--- config.mk ---
export PLATFORM = ihp-sg13g2
export DESIGN_NAME = count_seq_ctrl
export DESIGN_NICKNAME = d
export VERILOG_FILES = /design/src/rtl/count_seq_ctrl.sv
export SDC_FILE = /design/constraint.sdc
export NUM_CORES = 1
export LEC_CHECK = 0
export BUFFER_PORTS_ARGS = -buffer_cell sg13g2_buf_1
export CAP_MARGIN = 20
export CELL_PAD_IN_SITES_DETAIL_PLACEMENT = 2
export CELL_PAD_IN_SITES_GLOBAL_PLACEMENT = 2
export CORE_MARGIN = 24
export CORE_UTILIZATION = 36
export DETAILED_ROUTE_END_ITERATION = 6
export HOLD_SLACK_MARGIN = 0.08
export PLACE_DENSITY_LB_ADDON = 0.05
export SYNTH_ARGS = -nofsm -noshare
export SYNTH_HDL_FRONTEND = slang
export SYNTH_SLANG_ARGS = --single-unit
--- constraint.sdc ---
create_clock -name clk -period 1.6 [get_ports clk]
set_input_delay 0.24 -clock clk [delete_from_list [all_inputs] [get_ports clk]]
set_output_delay 0.24 -clock clk [all_outputs]
set_load 0.02 [all_outputs]
--- src/rtl/count_seq_ctrl.sv ---
// rtl/count_seq_ctrl.sv - sequencing controller driving an external universal counter
//
// Accepts a command (start, end, direction, repeat count) and steps an
// external counter from start to end once per pass, reloading between
// passes. Reports completion, abort, wrap-around and completed pass count.
//
// Ports:
//   clk, reset                  clock, asynchronous active-high reset
//   cmd_valid / cmd_ready       command handshake
//   cmd_start, cmd_end          per-pass load value and terminal value
//   cmd_up, cmd_reps            direction and extra passes after the first
//   abort                       cancel the active command
//   ctr_syn_clr, ctr_load,
//   ctr_en, ctr_up, ctr_d       controls and load data to the counter
//   ctr_q, ctr_max_tick,
//   ctr_min_tick                counter value and all-ones / zero flags
//   busy, done, aborted         status (done/aborted are one-cycle pulses)
//   wrapped, pass_cnt           sticky wrap flag and completed pass count
module count_seq_ctrl #(
  parameter int N = 8
) (
  input  logic         clk,
  input  logic         reset,
  input  logic         cmd_valid,
  output logic         cmd_ready,
  input  logic [N-1:0] cmd_start,
  input  logic [N-1:0] cmd_end,
  input  logic         cmd_up,
  input  logic [3:0]   cmd_reps,
  input  logic         abort,
  output logic         ctr_syn_clr,
  output logic         ctr_load,
  output logic         ctr_en,
  output logic         ctr_up,
  output logic [N-1:0] ctr_d,
  input  logic [N-1:0] ctr_q,
  input  logic         ctr_max_tick,
  input  logic         ctr_min_tick,
  output logic         busy,
  output logic         done,
  output logic         aborted,
  output logic         wrapped,
  output logic [3:0]   pass_cnt
);

  typedef enum logic [2:0] {
    S_IDLE  = 3'd0,
    S_LOAD  = 3'd1,
    S_RUN   = 3'd2,
    S_DONE  = 3'd3,
    S_ABORT = 3'd4
  } state_t;

  state_t       state_q, state_d;
  logic [N-1:0] start_q, start_d;
  logic [N-1:0] end_q, end_d;
  logic         up_q, up_d;
  logic [3:0]   reps_q, reps_d;
  logic         wrapped_q, wrapped_d;
  logic [3:0]   pass_cnt_q, pass_cnt_d;

  // The counter keeps stepping until its registered value reaches the
  // terminal value; the cycle it matches is the last RUN cycle of the pass.
  logic run_step;
  logic wrap_hit;
  assign run_step = (ctr_q != end_q);
  assign wrap_hit = up_q ? ctr_max_tick : ctr_min_tick;

  always_ff @(posedge clk or posedge reset) begin
    if (reset) begin
      state_q    <= S_IDLE;
      start_q    <= '0;
      end_q      <= '0;
      up_q       <= 1'b0;
      reps_q     <= '0;
      wrapped_q  <= 1'b0;
      pass_cnt_q <= '0;
    end else begin
      state_q    <= state_d;
      start_q    <= start_d;
      end_q      <= end_d;
      up_q       <= up_d;
      reps_q     <= reps_d;
      wrapped_q  <= wrapped_d;
      pass_cnt_q <= pass_cnt_d;
    end
  end

  always_comb begin
    state_d    = state_q;
    start_d    = start_q;
    end_d      = end_q;
    up_d       = up_q;
    reps_d     = reps_q;
    wrapped_d  = wrapped_q;
    pass_cnt_d = pass_cnt_q;
    case (state_q)
      S_IDLE: begin
        if (cmd_valid) begin
          start_d    = cmd_start;
          end_d      = cmd_end;
          up_d       = cmd_up;
          reps_d     = cmd_reps;
          wrapped_d  = 1'b0;
          pass_cnt_d = '0;
          state_d    = S_LOAD;
        end
      end
      S_LOAD: begin
        state_d = abort ? S_ABORT : S_RUN;
      end
      S_RUN: begin
        // A wrapping step is still taken by the counter even if abort
        // arrives in the same cycle, so the flag is recorded regardless.
        if (run_step && wrap_hit) begin
          wrapped_d = 1'b1;
        end
        if (abort) begin
          state_d = S_ABORT;
        end else if (!run_step) begin
          if (pass_cnt_q != 4'hF) begin
            pass_cnt_d = pass_cnt_q + 4'd1;
          end
          if (reps_q == 4'd0) begin
            state_d = S_DONE;
          end else begin
            reps_d  = reps_q - 4'd1;
            state_d = S_LOAD;
          end
        end
      end
      S_DONE:  state_d = S_IDLE;
      S_ABORT: state_d = S_IDLE;
      default: state_d = S_IDLE;
    endcase
  end

  always_comb begin
    cmd_ready   = 1'b0;
    busy        = 1'b0;
    ctr_syn_clr = 1'b0;
    ctr_load    = 1'b0;
    ctr_en      = 1'b0;
    ctr_up      = 1'b0;
    ctr_d       = '0;
    done        = 1'b0;
    aborted     = 1'b0;
    case (state_q)
      S_IDLE: cmd_ready = 1'b1;
      S_LOAD: begin
        busy     = 1'b1;
        ctr_load = 1'b1;
        ctr_d    = start_q;
      end
      S_RUN: begin
        busy   = 1'b1;
        ctr_up = up_q;
        ctr_en = run_step;
      end
      S_DONE: done = 1'b1;
      S_ABORT: begin
        ctr_syn_clr = 1'b1;
        aborted     = 1'b1;
      end
      default: cmd_ready = 1'b0;
    endcase
  end

  assign wrapped  = wrapped_q;
  assign pass_cnt = pass_cnt_q;

endmodule

--- ihp-sg13g2_excerpts/config.mk ---
# From ihp-sg13g2/config.mk (excerpt)
# The design's config.mk overrides what is set with ?=.
export DONT_USE_CELLS += \
sg13g2_lgcp_1 \
sg13g2_sighold \
sg13g2_slgcp_1 \
sg13g2_dfrbp_2
export CORE_MARGIN ?= 17.5
export PLACE_DENSITY ?= 0.65
export MIN_ROUTING_LAYER    ?= Metal2
export MAX_ROUTING_LAYER    ?= Metal5
--- ihp-sg13g2_excerpts/tech.lef ---
# From ihp-sg13g2/lef/sg13g2_tech.lef (excerpt)
LAYER Metal1
  TYPE ROUTING ;
  DIRECTION HORIZONTAL ;
  PITCH 0.42 ;
  WIDTH 0.16 ;
END Metal1
LAYER Metal2
  TYPE ROUTING ;
  DIRECTION VERTICAL ;
  PITCH 0.48 ;
  WIDTH 0.20 ;
END Metal2
LAYER Metal3
  TYPE ROUTING ;
  DIRECTION HORIZONTAL ;
  PITCH 0.42 ;
  WIDTH 0.20 ;
END Metal3
LAYER Metal4
  TYPE ROUTING ;
  DIRECTION VERTICAL ;
  PITCH 0.48 ;
  WIDTH 0.20 ;
END Metal4
LAYER Metal5
  TYPE ROUTING ;
  DIRECTION HORIZONTAL ;
  PITCH 0.42 ;
  WIDTH 0.20 ;
END Metal5
# From ihp-sg13g2/lef/sg13g2_stdcell.lef (excerpt)
SITE CoreSite
  CLASS CORE ;
  SIZE 0.48 BY 3.78 ;
END CoreSite
--- ihp-sg13g2_excerpts/setRC.tcl ---
# From ihp-sg13g2/setRC.tcl (excerpt)
# Resistance in kohm and capacitance in pF, per um of wire. Final timing uses extracted values instead.
set_layer_rc -layer Metal2 -resistance 2.53519E-03 -capacitance 1.69121E-04
set_layer_rc -layer Metal3 -resistance 1.54329E-03 -capacitance 1.82832E-04
set_layer_rc -layer Metal4 -resistance 6.31424E-04 -capacitance 1.66454E-04
set_layer_rc -layer Metal5 -resistance 6.84051E-04 -capacitance 8.57431E-05
set_wire_rc -signal -resistance 2.07259E-03 -capacitance 1.73072E-04
set_wire_rc -clock -resistance 2.48603E-03 -capacitance 1.44812E-04
--- ihp-sg13g2_excerpts/cells.lib ---
/* Parts of the Liberty data used for synthesis and timing (excerpt, values as in the source). It
   holds, for a selection of cell families, the type with the most instances after synthesis of run
   1. It also covers part of the worst setup path after layout of run 1. Delay tables are given for
   some arcs of that path, cut to the rows and columns near its slews and loads. Where several
   tables fit an arc's edges, the slowest sets its delay; tables that set no delay on this path are
   left out. Everything else is left out. */
/* ihp-sg13g2/lib/sg13g2_stdcell_typ_1p20V_25C.lib */
library (sg13g2_stdcell_typ_1p20V_25C) {
  delay_model : table_lookup;
  capacitive_load_unit (1,pf);
  leakage_power_unit : "1pW";
  time_unit : "1ns";
  voltage_unit : "1V";
  nom_temperature : 25;
  nom_voltage : 1.2;
  operating_conditions (sg13g2_stdcell_typ_1p20V_25C) {
    process : 1;
    temperature : 25;
    voltage : 1.2;
  }
  lu_table_template (TIMING_DELAY_7x7ds1) {
    variable_1 : input_net_transition;
    variable_2 : total_output_net_capacitance;
  }
  cell (sg13g2_and2_1) {
    area : 9.072;
    cell_leakage_power : 137.61;
    pin (X) {
      direction : "output";
      function : "(A*B)";
      timing () {
        related_pin : "B";
        timing_sense : positive_unate;
        timing_type : combinational;
        cell_rise (TIMING_DELAY_7x7ds1) {
          index_1 ("0.174, 0.3294");
          index_2 ("0.001, 0.0234, 0.039, 0.0648");
          values ( \
            "0.12286, 0.19369, 0.237393, 0.309169", \
            "0.153264, 0.226618, 0.270243, 0.341977" \
          );
        }
      }
    }
    pin (A) {
      direction : "input";
      capacitance : 0.00254256;
    }
    pin (B) {
      direction : "input";
      capacitance : 0.00253612;
    }
  }
  cell (sg13g2_buf_1) {
    area : 7.2576;
    pin (X) {
      direction : "output";
      function : "A";
      timing () {
        related_pin : "A";
        timing_sense : positive_unate;
        timing_type : combinational;
        cell_fall (TIMING_DELAY_7x7ds1) {
          index_1 ("0.0186, 0.0966");
          index_2 ("0.001, 0.0234");
          values ( \
            "0.0526983, 0.107891", \
            "0.0854813, 0.142136" \
          );
        }
      }
    }
    pin (A) {
      direction : "input";
      capacitance : 0.00226339;
    }
  }
  cell (sg13g2_dfrbpq_1) {
    area : 48.9888;
    cell_leakage_power : 510.516;
    pin (Q) {
      direction : "output";
      function : "IQ";
      timing () {
        related_pin : "CLK";
        timing_sense : non_unate;
        timing_type : rising_edge;
        cell_fall (TIMING_DELAY_7x7ds1) {
          index_1 ("0.0186, 0.0966");
          index_2 ("0.001, 0.0234");
          values ( \
            "0.154285, 0.209118", \
            "0.191894, 0.246853" \
          );
        }
      }
    }
    pin (CLK) {
      direction : "input";
      capacitance : 0.00276968;
    }
    pin (D) {
      direction : "input";
      capacitance : 0.00141962;
    }
    pin (RESET_B) {
      direction : "input";
      capacitance : 0.00508666;
    }
    ff (IQ,IQN) {
      clear : "RESET_B'";
      clocked_on : "CLK";
      next_state : "D";
    }
  }
  cell (sg13g2_mux2_1) {
    area : 18.144;
    cell_leakage_power : 246.339;
    pin (X) {
      direction : "output";
      function : "(!S*A0)+(S*A1)";
    }
    pin (A0) {
      direction : "input";
      capacitance : 0.00278055;
    }
    pin (A1) {
      direction : "input";
      capacitance : 0.00288461;
    }
    pin (S) {
      direction : "input";
      capacitance : 0.00505031;
    }
  }
  cell (sg13g2_nor2_1) {
    area : 7.2576;
    pin (Y) {
      direction : "output";
      function : "!(A+B)";
      timing () {
        related_pin : "B";
        timing_sense : negative_unate;
        timing_type : combinational;
        cell_fall (TIMING_DELAY_7x7ds1) {
          index_1 ("0.0966, 0.174, 0.3294");
          index_2 ("0.001, 0.0234");
          values ( \
            "0.0431965, 0.119781", \
            "0.0545436, 0.154157", \
            "0.0688692, 0.205559" \
          );
        }
      }
    }
    pin (A) {
      direction : "input";
      capacitance : 0.00304068;
    }
    pin (B) {
      direction : "input";
      capacitance : 0.00291906;
    }
  }
  cell (sg13g2_nor4_2) {
    area : 21.7728;
    pin (Y) {
      direction : "output";
      function : "!(A+B+C+D)";
      timing () {
        related_pin : "A";
        timing_sense : negative_unate;
        timing_type : combinational;
        cell_rise (TIMING_DELAY_7x7ds1) {
          index_1 ("0.0186, 0.0966");
          index_2 ("0.001, 0.0468, 0.078");
          values ( \
            "0.111204, 0.386114, 0.570494", \
            "0.13666, 0.41212, 0.597162" \
          );
        }
      }
    }
    pin (A) {
      direction : "input";
      capacitance : 0.00575888;
    }
    pin (B) {
      direction : "input";
      capacitance : 0.00571716;
    }
    pin (C) {
      direction : "input";
      capacitance : 0.00567206;
    }
    pin (D) {
      direction : "input";
      capacitance : 0.00553397;
    }
  }
  cell (sg13g2_xor2_1) {
    area : 14.5152;
    pin (X) {
      direction : "output";
      function : "(A^B)";
      timing () {
        related_pin : "B";
        timing_sense : positive_unate;
        timing_type : combinational;
        when : "!A";
        cell_fall (TIMING_DELAY_7x7ds1) {
          index_1 ("0.0186, 0.0966, 0.174");
          index_2 ("0.001, 0.0234");
          values ( \
            "0.0809645, 0.141876", \
            "0.112178, 0.174534", \
            "0.133433, 0.197358" \
          );
        }
      }
    }
    pin (A) {
      direction : "input";
      capacitance : 0.00574527;
    }
    pin (B) {
      direction : "input";
      capacitance : 0.00513561;
    }
  }
}
Word level (Yosys, flattened, before mapping)

Index checks and enable logic that the tools add are counted.
Widths: inputs -> output; s select.

Flip-flop bits (word level): 29
Input bits: 35
Output and inout port bits: 21
Logic and storage cells: 60

Add/sub/neg operators: 2
Eq/ne operators: 13
Multiplexer cells: 28
Reduce and logical (&&, ||, !) cells: 10

Operator list:

| cell                | count |
|---|---|
| $mux 4              | 8 |
| $pmux 4 s2          | 2 |
| $mux 3              | 4 |
| $ne 2x2->1 const B  | 6 |
| $mux 1              | 10 |
| $reduce_and 5->1    | 2 |
| $pmux 3 s3          | 1 |
| $mux 8              | 1 |
| $ne 8x8->1          | 1 |
| $eq 3x2->1 const B  | 2 |
| $add 4x1->4 const B | 1 |
| $logic_not 4->1     | 1 |
| $ne 4x4->1 const B  | 1 |
| $reduce_and 2->1    | 2 |
| $sub 4x1->4 const B | 1 |
| $eq 3x1->1 const B  | 1 |
| $eq 3x3->1 const B  | 1 |
| $logic_not 3->1     | 1 |
| $ne 3x3->1 const B  | 1 |
| $reduce_and 3->1    | 1 |
| $mux 2              | 1 |
| $pmux 1 s2          | 1 |
| $reduce_bool 2->1   | 1 |
| $reduce_or 2->1     | 1 |
| $logic_and 1x1->1   | 1 |

Longest topological paths before layout

Gate-level depths: netlist of run 1.

Depth after elaboration: 5
Depth in mapped cells: 7
Gate-level depth less buffers: 5

Worst setup path after synthesis of run 1

Ideal clock, no wire load.

Kind: reg2out
From: reg state_q[0]
To: out ctr_d[0]
Arrival: 0.874 ns
Required time: 1.360 ns
Path slack: 0.486 ns
Cell stages (with the launch flop): 4
Path buffers: 0
Cells stage by stage: dfrbpq_1 -> nor2b_1 -> nor2b_1 -> and2_1

Word-level cells in the longest chain between the ends: 2

Ends and longest elaborated chain:

| item                   | line | RTL |
|---|---|---|
| start, declared        | 54   | `state_t state_q, state_d;` |
| start signal, assigned | 79   | `state_q <= state_d;` |
| $eq 3x1->1             | 148  | `case (state_q)` |
| $mux 8                 | 148  |  |
| end, declared          | 35   | `output logic [N-1:0] ctr_d,` |

Every way passes these cells.

Worst setup path in the final report of run 1

From: reg end_q[4]
To: out ctr_en

Word-level cells in the longest chain between the ends: 2

Ends and longest elaborated chain:

| item                   | line | RTL |
|---|---|---|
| start, declared        | 56   | `logic [N-1:0] end_q, end_d;` |
| start signal, assigned | 81   | `end_q <= end_d;` |
| $ne 8x8->1             | 66   | `assign run_step = (ctr_q != end_q);` |
| $mux 1                 | 148  |  |
| end, declared          | 33   | `output logic ctr_en,` |

Every way passes these cells.

Use of the excerpt's cells after synthesis of run 1

Instances and area:

| cell                          | count | area of all instances (um^2) |
|---|---|---|
| dfrbpq_1                      | 29    | 1420.7 |
| mux2_1                        | 18    | 326.6 |
| and2_1                        | 13    | 117.9 |
| xor2_1                        | 8     | 116.1 |
| nor2_1                        | 4     | 29.0 |
| nor4_2                        | 2     | 43.5 |
| buf_1                         | 1     | 7.3 |
| types not in the excerpt (17) | 76    | 714.7 |
| all cells                     | 151   | 2775.8 |

Worst setup path after layout of run 1, arc by arc

Extracted parasitics: loads include the wires, and delays are computed at the effective capacitance, not at the whole load.

Kind: reg2out
Clock arrival at the launching flip-flop: 0.2122 ns

Arc by arc:

| cell     | pins   | edges      | input wire delay (ns) | input transition (ns) | load (pF) | cell delay (ns) | output arrival (ns) |
|---|---|---|---|---|---|---|---|
| dfrbpq_1 | CLK->Q | rise->fall | 0.0000                | 0.0368                | 0.0117    | 0.1892          | 0.4014 |
| xor2_1   | B->X   | fall->fall | 0.0002                | 0.0444                | 0.0090    | 0.1130          | 0.5145 |
| nor4_2   | A->Y   | fall->rise | 0.0001                | 0.0743                | 0.0321    | 0.3157          | 0.8304 |
| and2_1   | B->X   | rise->rise | 0.0008                | 0.3168                | 0.0307    | 0.2442          | 1.0754 |
| nor2_1   | B->Y   | rise->fall | 0.0005                | 0.1340                | 0.0033    | 0.0578          | 1.1336 |
| buf_1    | A->X   | fall->fall | 0.0000                | 0.0384                | 0.0224    | 0.1138          | 1.2474 |

Arrival: 1.2478 ns
Required time: 1.3600 ns
Path slack: 0.1122 ns

==> metrics, run 1 <==
Post-Route Utilization 0.454; PortBufs 55; nets 256; post-route cell area 3300 sq um; CTS Sinks 29; skew final 3.49 ps; Startpoint Class flop; #FFs+latches synth 29; MaxCap Viol Count 0; diode count 0; worst slew pin tran 317 ps; Fillers 504; post-DP HPWL 5290 um; number of global-route vias before repair 1448; num rows 22; Hold Path Class in -> reg; Final Critical Period 1490 ps; Pwr per Cell Area 849 nW/um^2; Pleak 252 nW; total global routing overflow 0; root buf cell buf_4; width of the die 136 um; fmax 0.672 GHz; Tap Cells 0; run status completed; Final Hold Vio Count 0; CTS tree done; final setup fails 0; CP max stage cell nor4_2; hold-fix buffers at CTS 0; Synthesized Nets 186; largest net degree at the start of global routing 9; Syn Area/Cell 18.4 sq um; initial antenna violation count 0; PnR worst setup slack 112 ps; Placed Instance Area 3150 sq um; clock-pin slew on the worst setup and hold paths 40 ps; Int Power 0.00201 W; IO Pins 56; unrepaired setup endpoints after global routing false; DR vias 1263; DR pass1 iterations 4; DRC 0; first-pass GRT wire length 9910 um; Switching Fraction 0.282; final slew viol count 0; Mapped Cells 151; Ys Warns 1; post-route ant nets 0; number of CTS-inserted buffers 9; initial cell density of the core 0.382; sequence of cells on the critical path xor2_1 -> nor4_2 -> and2_1 -> nor2_1 -> buf_1; core area 7260 sq um; Netlist Area Pre-Place 2780 sq um; Worst Path Max Fanout 7; crit end category primary output; CTS max path bufs 2; Seq pwr share 0.547; Area Overhead vs Synth 18.8%; Slew HR 0.874; Hold Slack 192 ps; WP buf/inv 1; CP max stage delay 320 ps; clock share of power 0.138; r2r setup slk 320 ps; Synth cell types 24; initial DRC count 31; post-synthesis sequential area ratio 0.512; sw power 0.000789 W; setup tns final 0 ps; Comb pwr share 0.315; WP data arrival 1250 ps; clock latency on the worst-skew pair 210 ps; ys flop type dfrbpq_1; VDD IR max 4330 uV; die area 18400 sq um; final WL 6430 um; WL/cell 29.0 um; share of post-route cells with drive strength above 1 0.0631; H-tree depth 3; post-place setup slack 195 ps; Die Height 136 um; Placer Congestion 0.506; CP delay by family, top simple AND/OR/NAND/NOR gates; vias per inst 5.69; Final Cycle Share 0.930; pins over their fanout limit 0; Worst EP required 1360 ps; GRT Resource Usage Total 0.0504; WS Path Type reg -> out
==> power groups by stage <==
stage / Sequential (W) / Clock, W / Combinational (W)
6_report: 0.00153 / 0.000386 / 0.000883
5_1_grt: 0.00157 / 0.000424 / 0.000986
4_1_cts: 0.00154 / 0.000395 / 0.000902
3_5_place_dp: 0.00154 / 0 / 0.000895
3_3_place_gp: 0.00153 / 0 / 0.000866
2_1_floorplan: 0.00150 / 0 / 0.000698
==> per-stage QoR <==
stage | total power, W | instances
2_1_floorplan | 0.00219 | 151
3_3_place_gp | 0.00240 | 210
3_5_place_dp | 0.00244 | 210
4_1_cts | 0.00283 | 222
5_1_grt | 0.00298 | 222
6_report | 0.00280 | 222
==> cells in the mapped netlist, types with 3 or more instances <==
cell      instances  share of area
nand4_1           6          0.024
o21ai_1           9          0.029
a21oi_1           5          0.016
nor2b_1           3         0.0098
nand3_1          12          0.039
mux2_1           18           0.12
a22oi_1           5          0.020
buf_4             3          0.016
inv_1            11          0.022
nor3_1            3         0.0098
xor2_1            8          0.042
nor2_1            4          0.010
nand2_1           8          0.021
or2_1             3         0.0098
and2_1           13          0.042
dfrbpq_1         29           0.51
==> final cells by class <==
type / instances / area (sq um) / area share
Clock buffer: 9 / 131 / 0.0396
Multi-Input combinational cell: 104 / 1190 / 0.360
Clock inverter: 3 / 16.3 / 0.00495
Inverter: 11 / 59.9 / 0.0182
Timing Repair Buffer: 66 / 483 / 0.146
Sequential cell: 29 / 1420 / 0.431
==> worst min-delay path, delay by kind of cell <==
kind                   cells  cell delay [ps]
AND/OR/NAND/NOR            1               30
AO/OA/AOI/OAI              1               40
buffers and inverters      1               50
==> state kept, by name (all words and copies together) (netlist names) <==
name / cells
state_q: 3
start_q: 8
reps_q: 4
end_q: 8
pass_cnt: 4
wrapped: 1
up_q: 1
==> cell families after synthesis <==
| logic type | after synthesis | synth area share |
|---|---|---|
| and+or+nand+nor | 58 | 0.198 |
| DFF | 29 | 0.512 |
| AOI/OAI and AO/OA | 20 | 0.0705 |
| muxes | 18 | 0.118 |
| buffers and inverters | 18 | 0.0601 |
| xor gates and xnor gates | 8 | 0.0418 |
==> layout by cell type (no fill, tap or decap), drive strengths merged <==
master  synthesis  routed
nand4           6       6
or2             3       3
dfrbpq         29      29
and2           13      13
nor2            4       4
buf             7      75
inv            11      14
mux2           18      18
o21ai           9       9
nand2b          1       1
nor3            3       3
nor4            2       2
a21oi           5       5
xor2            8       8
a221oi          1       1
and3            2       2
nand3          12      12
a22oi           5       5
nand2           9       9
nor2b           3       3
==> repair_timing <==
item | 4_1_cts | 5_1_grt
resized for setup | 0 | 0
setup endpoints to repair | 0 | 1
setup buffers | 0 | 0
==> final timing paths <==
check	to	startpoint	depth (start not counted)
max	ctr_en	end_q[4]	5
min	reps_q[3]	cmd_reps[3]	3
max reg2reg	reps_q[2]	end_q[4]	5
min reg2reg	wrapped	wrapped	2
max in group asynchronous	end_q[1]	reset	4
min in group asynchronous	reps_q[2]	reset	2
==> metal layers <==
metal / track usage / wire, um / vias up
Metal1: - / - / 683
Metal2: 0.132 / 3670 / 574
Metal3: 0.0765 / 2750 / 6
Metal4: 0 / 19 / 0
Metal5: 0 / 0 / -
Power figures use the tool's default switching activity.
==> run 2, diff against run 1 <==
--- a/config.mk
+++ b/config.mk
@@ -5,12 +5,13 @@
 export SDC_FILE = /design/constraint.sdc
 export NUM_CORES = 1
 export LEC_CHECK = 0
+export ABC_AREA = 1
 export BUFFER_PORTS_ARGS = -buffer_cell sg13g2_buf_1
 export CAP_MARGIN = 20
 export CELL_PAD_IN_SITES_DETAIL_PLACEMENT = 2
 export CELL_PAD_IN_SITES_GLOBAL_PLACEMENT = 2
 export CORE_MARGIN = 24
-export CORE_UTILIZATION = 36
+export CORE_UTILIZATION = 34
 export DETAILED_ROUTE_END_ITERATION = 6
 export HOLD_SLACK_MARGIN = 0.08
 export PLACE_DENSITY_LB_ADDON = 0.05
==> run 2 against run 1 <==
Wire length is 10% higher. Core utilization is 2.9 points lower. Synthesized cell count is 21% higher. Largest cell class unchanged. Largest power group unchanged.
==> metrics, run 2 <==
multi-input logic area 1160 sq um (was 1190 sq um); WL/cell 28.0 um (was 29.0 um); WS Path Type reg -> out (unchanged); share of post-route cells with drive strength above 1 0.0474 (was 0.0631); core area 7850 sq um (was 7260 sq um); skew final 2.45 ps (was 3.49 ps); CP max stage cell dfrbpq_1 (was nor4_2); post-DP HPWL 5850 um (was 5290 um); number of global-route vias before repair 1584 (was 1448); Comb pwr share 0.343 (was 0.315); clock-pin slew on the worst setup and hold paths 40 ps (about the same); Area Overhead vs Synth 20.2% (was 18.8%); Slew HR 0.843 (was 0.874); Seq pwr share 0.519 (was 0.547); unrepaired setup endpoints after global routing false (unchanged); Setup Buffers After CTS 0 (unchanged); WP data arrival 1200 ps (was 1250 ps); cell accounting for the most synthesized area dfrbpq_1 (unchanged); Tap Cells 0 (unchanged); Worst Path Max Fanout 8 (was 7); FF/Latch Area 1420 sq um (unchanged); Fillers 550 (was 504); num rows 23 (was 22); IO Pins 56 (unchanged); commonest non-fill, non-tap cell in the layout buf_1 (unchanged); Hold Path Class in -> reg (unchanged); post-synth top area share 0.512 (about the same); diode count 0 (unchanged); initial DRC count 77 (was 31); sequence of cells on the critical path nor2_1 -> nand2_1 -> buf_1 -> nor2_1 -> buf_1 (was xor2_1 -> nor4_2 -> and2_1 -> nor2_1 -> buf_1); post-synthesis sequential area ratio 0.512 (about the same); Pleak 286 nW (was 252 nW); Final Critical Period 1440 ps (was 1490 ps); leading cell types by total area after synthesis dfrbpq_1 (51%), nand2_1 (9.7%), nor2_1 (7.1%), mux2_1 (5.9%), xnor2_1 (4.7%) (was dfrbpq_1 (51%), mux2_1 (12%), and2_1 (4.2%), xor2_1 (4.2%), nand3_1 (3.9%)); DR pass1 iterations 2 (was 4); crit end category primary output (unchanged); Final Cycle Share 0.902 (was 0.930); CTS max path bufs 2 (unchanged); fmax 0.693 GHz (was 0.672 GHz); total global routing overflow 0 (unchanged); VDD IR max 3520 uV (was 4330 uV); nets 287 (was 256); MaxCap Viol Count 0 (unchanged); Synth cell types 20 (was 24); ys flop type dfrbpq_1 (unchanged); number of CTS-inserted buffers 9 (unchanged); most frequent cells after synthesis nand2_1 (37), dfrbpq_1 (29), nor2_1 (27) (was dfrbpq_1 (29), mux2_1 (18), and2_1 (13)); GRT Resource Usage Total 0.0525 (was 0.0504); initial cell density of the core 0.354 (was 0.382); DRC 0 (unchanged); Top Registers end_q x8, start_q x8 (unchanged); most frequent cells in the layout buf_1 (67), nand2_1 (37), dfrbpq_1 (29) (was buf_1 (64), dfrbpq_1 (29), mux2_1 (18)); die area 19100 sq um (was 18400 sq um); post-route ant nets 0 (unchanged); run status completed (unchanged); H-tree depth 3 (unchanged); worst slew pin tran 395 ps (was 317 ps); Netlist Area Pre-Place 2780 sq um (unchanged); most frequent cell after synthesis nand2_1 (was dfrbpq_1); final WL 7080 um (was 6430 um); Post-Route Utilization 0.425 (was 0.454); first-pass GRT wire length 10800 um (was 9910 um); width of the die 138 um (was 136 um); Die Height 138 um (was 136 um); largest net degree at the start of global routing 9 (unchanged); Synthesized Nets 217 (was 186); sw power 0.000911 W (was 0.000789 W); setup tns final 0 ps (unchanged); Placer Congestion 0.534 (was 0.506); Switching Fraction 0.315 (was 0.282); Worst EP required 1360 ps (about the same); CP delay by family, top simple AND/OR/NAND/NOR gates (unchanged); final slew viol count 0 (unchanged); Startpoint Class flop (unchanged); hold-fix buffers at CTS 0 (unchanged); Int Power 0.00198 W (was 0.00201 W); initial antenna violation count 0 (unchanged); Mapped Cells 182 (was 151); CP max stage delay 220 ps (was 320 ps); Ys Warns 1 (unchanged); root buf cell buf_4 (unchanged); Pwr per Cell Area 867 nW/um^2 (was 849 nW/um^2); WP buf/inv 2 (was 1); clock share of power 0.138 (about the same); Syn Area/Cell 15.3 sq um (was 18.4 sq um); CTS tree done (unchanged); Final Hold Vio Count 0 (unchanged); CTS Sinks 29 (unchanged); clock latency on the worst-skew pair 220 ps (was 210 ps); DR vias 1389 (was 1263); PostCTS Resize Cnt 0 (unchanged); vias per inst 5.49 (was 5.69); pins over their fanout limit 0 (unchanged); #FFs+latches synth 29 (unchanged); PortBufs 55 (unchanged); final setup fails 0 (unchanged); Hold Slack 194 ps (was 192 ps)
[run 2: cell types whose count changed after synthesis, sizes merged, moves of 3 or more]
cell / delta
a21oi: +6
a22oi: -5
and2: -12
inv: +11
mux2: -9
nand2: +28
nand3: -8
nor2: +23
or2: -3
xnor2: +9
xor2: -8
[run 2: cell type report]
cell class	count	area share
clock buffer	9	0.0392
clock inverter	3	0.00489
timing repair buffer	67	0.146
inverter	22	0.0370
multi-input combinational	123	0.347
sequential	29	0.426
[run 2: logic make-up after synthesis]
kind of cell | synth area share
simple gates | 0.248
flops | 0.512
buf+inv | 0.0706
mux | 0.0588
xor+xnor | 0.0471
compound gates | 0.0634
[run 2: worst paths after layout]
path / to / slack, ps / startpoint / cells past startpoint
worst max register to register: pass_cnt[3] / 240 / state_q[2] / 6
min in group asynchronous: start_q[4] / 380 / reset / 2
worst max-delay path: ctr_d[1] / 160 / state_q[2] / 5
worst min-delay path: up_q / 190 / cmd_up / 3
max in group asynchronous: start_q[1] / 920 / reset / 3
worst min register to register: start_q[6] / 290 / start_q[6] / 2
[run 2: worst min-delay path, stage by stage]
cell and delay (ps):
buf_1 50, nor2_1 60, a21oi_1 30
[run 2: routing by layer]
layer | up-vias | wire [um] | global-route usage
Metal5 | - | 0 | 0
Metal4 | 0 | 8 | 0
Metal3 | 2 | 3010 | 0.0785
Metal2 | 642 | 4060 | 0.139
Metal1 | 745 | - | -
[run 2: through the flow]
stage                     worst slack, ps  total power, W  instance area [sq um]  cells
after floorplan                       458         0.00220                   2780    182
after global placement                294         0.00245                   3190    241
after detailed placement              155         0.00253                   3190    241
after CTS                             131         0.00293                   3340    253
after global routing                 7.16         0.00309                   3340    253
final                                 157         0.00289                   3340    253
[run 2: power by group through the flow]
| stage | clock (W) | sequential, W | combinational, W |
|---|---|---|---|
| 6_report | 0.000399 | 0.00150 | 0.000991 |
| 5_1_grt | 0.000437 | 0.00153 | 0.00112 |
| 4_1_cts | 0.000406 | 0.00151 | 0.00102 |
| 3_5_place_dp | 0 | 0.00152 | 0.00101 |
| 3_3_place_gp | 0 | 0.00150 | 0.000955 |
| 2_1_floorplan | 0 | 0.00149 | 0.000713 |
==> run 3, diff against run 2 <==
==> constraint.sdc (replaced) <==
create_clock -name clk -period 1.6 [get_ports clk]
set_input_delay 0.16 -clock clk [delete_from_list [all_inputs] [get_ports clk]]
set_output_delay 0.16 -clock clk [all_outputs]
set_load 0.02 [all_outputs]
==> run 3 against run 2 <==
Design area increased by 0.22%. Die area unchanged. Sequential power about the same. Count of clock-buffer cells in the layout unchanged. Power decreased by 0.20%. Critical path depth unchanged. Sequential cell count unchanged. Critical endpoint is now ctr_en. Largest power group unchanged. Highest routed layer unchanged.
==> metrics, run 3 (synthesis gave the netlist of run 2 again) <==
Fillers 547 (was 550); CP max stage cell dfrbpq_1 (unchanged); CP delay by family, top buffers and inverters (was simple AND/OR/NAND/NOR gates); initial cell density of the core 0.354 (unchanged); width of the die 138 um (unchanged); Metal4 WL 10 um (was 8 um); num rows 23 (unchanged); vias per inst 5.41 (was 5.49); initial antenna violation count 0 (unchanged); DR vias 1375 (was 1389); worst slew pin tran 387 ps (was 395 ps); CP max stage delay 210 ps (was 220 ps); final WL 7070 um (was 7080 um); fmax 0.731 GHz (was 0.693 GHz); CTS tree done (unchanged); final slew viol count 0 (unchanged); PostCTS Resize Cnt 0 (unchanged); hold-fix buffers at CTS 0 (unchanged); fin cells 254 (was 253); most frequent cells in the layout buf_1 (68), nand2_1 (37), dfrbpq_1 (29) (was buf_1 (67), nand2_1 (37), dfrbpq_1 (29)); DR pass1 iterations 4 (was 2); crit end category primary output (unchanged); VDD IR max 7420 uV (was 3520 uV); final setup fails 0 (unchanged); WS Path Type reg -> out (unchanged); run status completed (unchanged); DRC 0 (unchanged); die area 19100 sq um (unchanged); Worst EP required 1440 ps (was 1360 ps); Final Hold Vio Count 0 (unchanged); Placer Congestion 0.538 (was 0.534); Final Cycle Share 0.855 (was 0.902); number of CTS-inserted buffers 9 (unchanged); Placed Cells 242 (was 241); CTS Sinks 29 (unchanged); pins over their fanout limit 0 (unchanged); Top cell by count, worst path buf_1; share of post-route cells with drive strength above 1 0.0472 (was 0.0474); Setup Buffers After CTS 0 (unchanged); Pleak 285 nW (was 286 nW); Slew HR 0.846 (was 0.843); clock latency on the worst-skew pair 220 ps (about the same); PortBufs 55 (unchanged); Startpoint Class flop (unchanged); number of global-route vias before repair 1585 (was 1584); largest net degree at the start of global routing 9 (unchanged); Top Registers end_q x8, start_q x8 (unchanged); unrepaired setup endpoints after global routing false (unchanged); setup tns final 0 ps (unchanged); Hold Path Class in -> reg (unchanged); WL/cell 27.8 um (was 28.0 um); MaxCap Viol Count 0 (unchanged); routed wl Metal3 3060 um (was 3010 um); sequence of cells on the critical path nor3_2 -> buf_1 -> nand2_1 -> inv_1 -> buf_1 (was nor2_1 -> nand2_1 -> buf_1 -> nor2_1 -> buf_1); Worst Path Max Fanout 8 (unchanged); Placed Instance Area 3200 sq um (was 3190 sq um); post-route cell area 3340 sq um (about the same); total global routing overflow 0 (unchanged); nets 288 (was 287); root buf cell buf_4 (unchanged); commonest non-fill, non-tap cell in the layout buf_1 (unchanged); IO Pins 56 (unchanged); first-pass GRT wire length 11000 um (was 10800 um); initial DRC count 50 (was 77); skew final 4.81 ps (was 2.45 ps); r2r setup slk 250 ps (was 240 ps); wire length on Metal2 3990 um (was 4060 um); FF/Latch Area 1420 sq um (unchanged); WP buf/inv 3 (was 2); H-tree depth 3 (unchanged); diode count 0 (unchanged); Tap Cells 0 (unchanged); Pwr per Cell Area 863 nW/um^2 (was 867 nW/um^2); post-DP HPWL 5890 um (was 5850 um); post-route ant nets 0 (unchanged); multi-input logic area 1160 sq um (unchanged); Post-Route Utilization 0.426 (was 0.425); GRT Resource Usage Total 0.0532 (was 0.0525); CTS max path bufs 2 (unchanged); clock-pin slew on the worst setup and hold paths 40 ps (about the same); core area 7850 sq um (unchanged); Area Overhead vs Synth 20.5% (was 20.2%); Die Height 138 um (unchanged); Final Critical Period 1370 ps (was 1440 ps); WP data arrival 1210 ps (was 1200 ps)
==> run 3: through the flow <==
step | hold WS (ps) | setup slack (ps) | power (W)
after floorplan | 252 | 458 | 0.00220
after global placement | 272 | 349 | 0.00246
after detailed placement | 284 | 244 | 0.00252
after CTS | 103 | 210 | 0.00293
after global routing | 99.7 | 70.4 | 0.00309
final | 110 | 232 | 0.00289
==> run 3: path summary, 6_finish.rpt <==
check / start / depth (start not counted) / to
min in group asynchronous: reset / 2 / reps_q[2]
max in group asynchronous: reset / 4 / start_q[4]
min reg2reg: start_q[1] / 2 / start_q[1]
max: state_q[2] / 5 / ctr_en
max reg2reg: state_q[2] / 8 / pass_cnt[0]
min: cmd_start[7] / 3 / start_q[7]
==> run 3: per-layer routing <==
metal	part of all wire	vias up	global-route usage
Metal3	0.43	2	0.0801
Metal5	0	-	0
Metal2	0.56	628	0.139
Metal4	0.0014	0	0
Metal1	-	745	-
==> run 3: worst min-delay path, stage by stage <==
cell and delay, ps:
buf_1 50, nor2_1 60, a21oi_1 30
==> run 3: layout make-up <==
| type | instances | area share |
|---|---|---|
| inverters | 22 | 0.0369 |
| flip-flops and latches | 29 | 0.425 |
| multi-input cells | 123 | 0.347 |
| clock inverters | 3 | 0.00488 |
| clock buffers | 9 | 0.0391 |
| repair buffers | 68 | 0.148 |
==> run 3: power by group <==
| part | internal [W] | switching (W) |
|---|---|---|
| clock network | 0.000211 | 0.000189 |
| logic | 0.000379 | 0.000604 |
| registers | 0.00139 | 0.000111 |
| total | 0.00198 | 0.000904 |
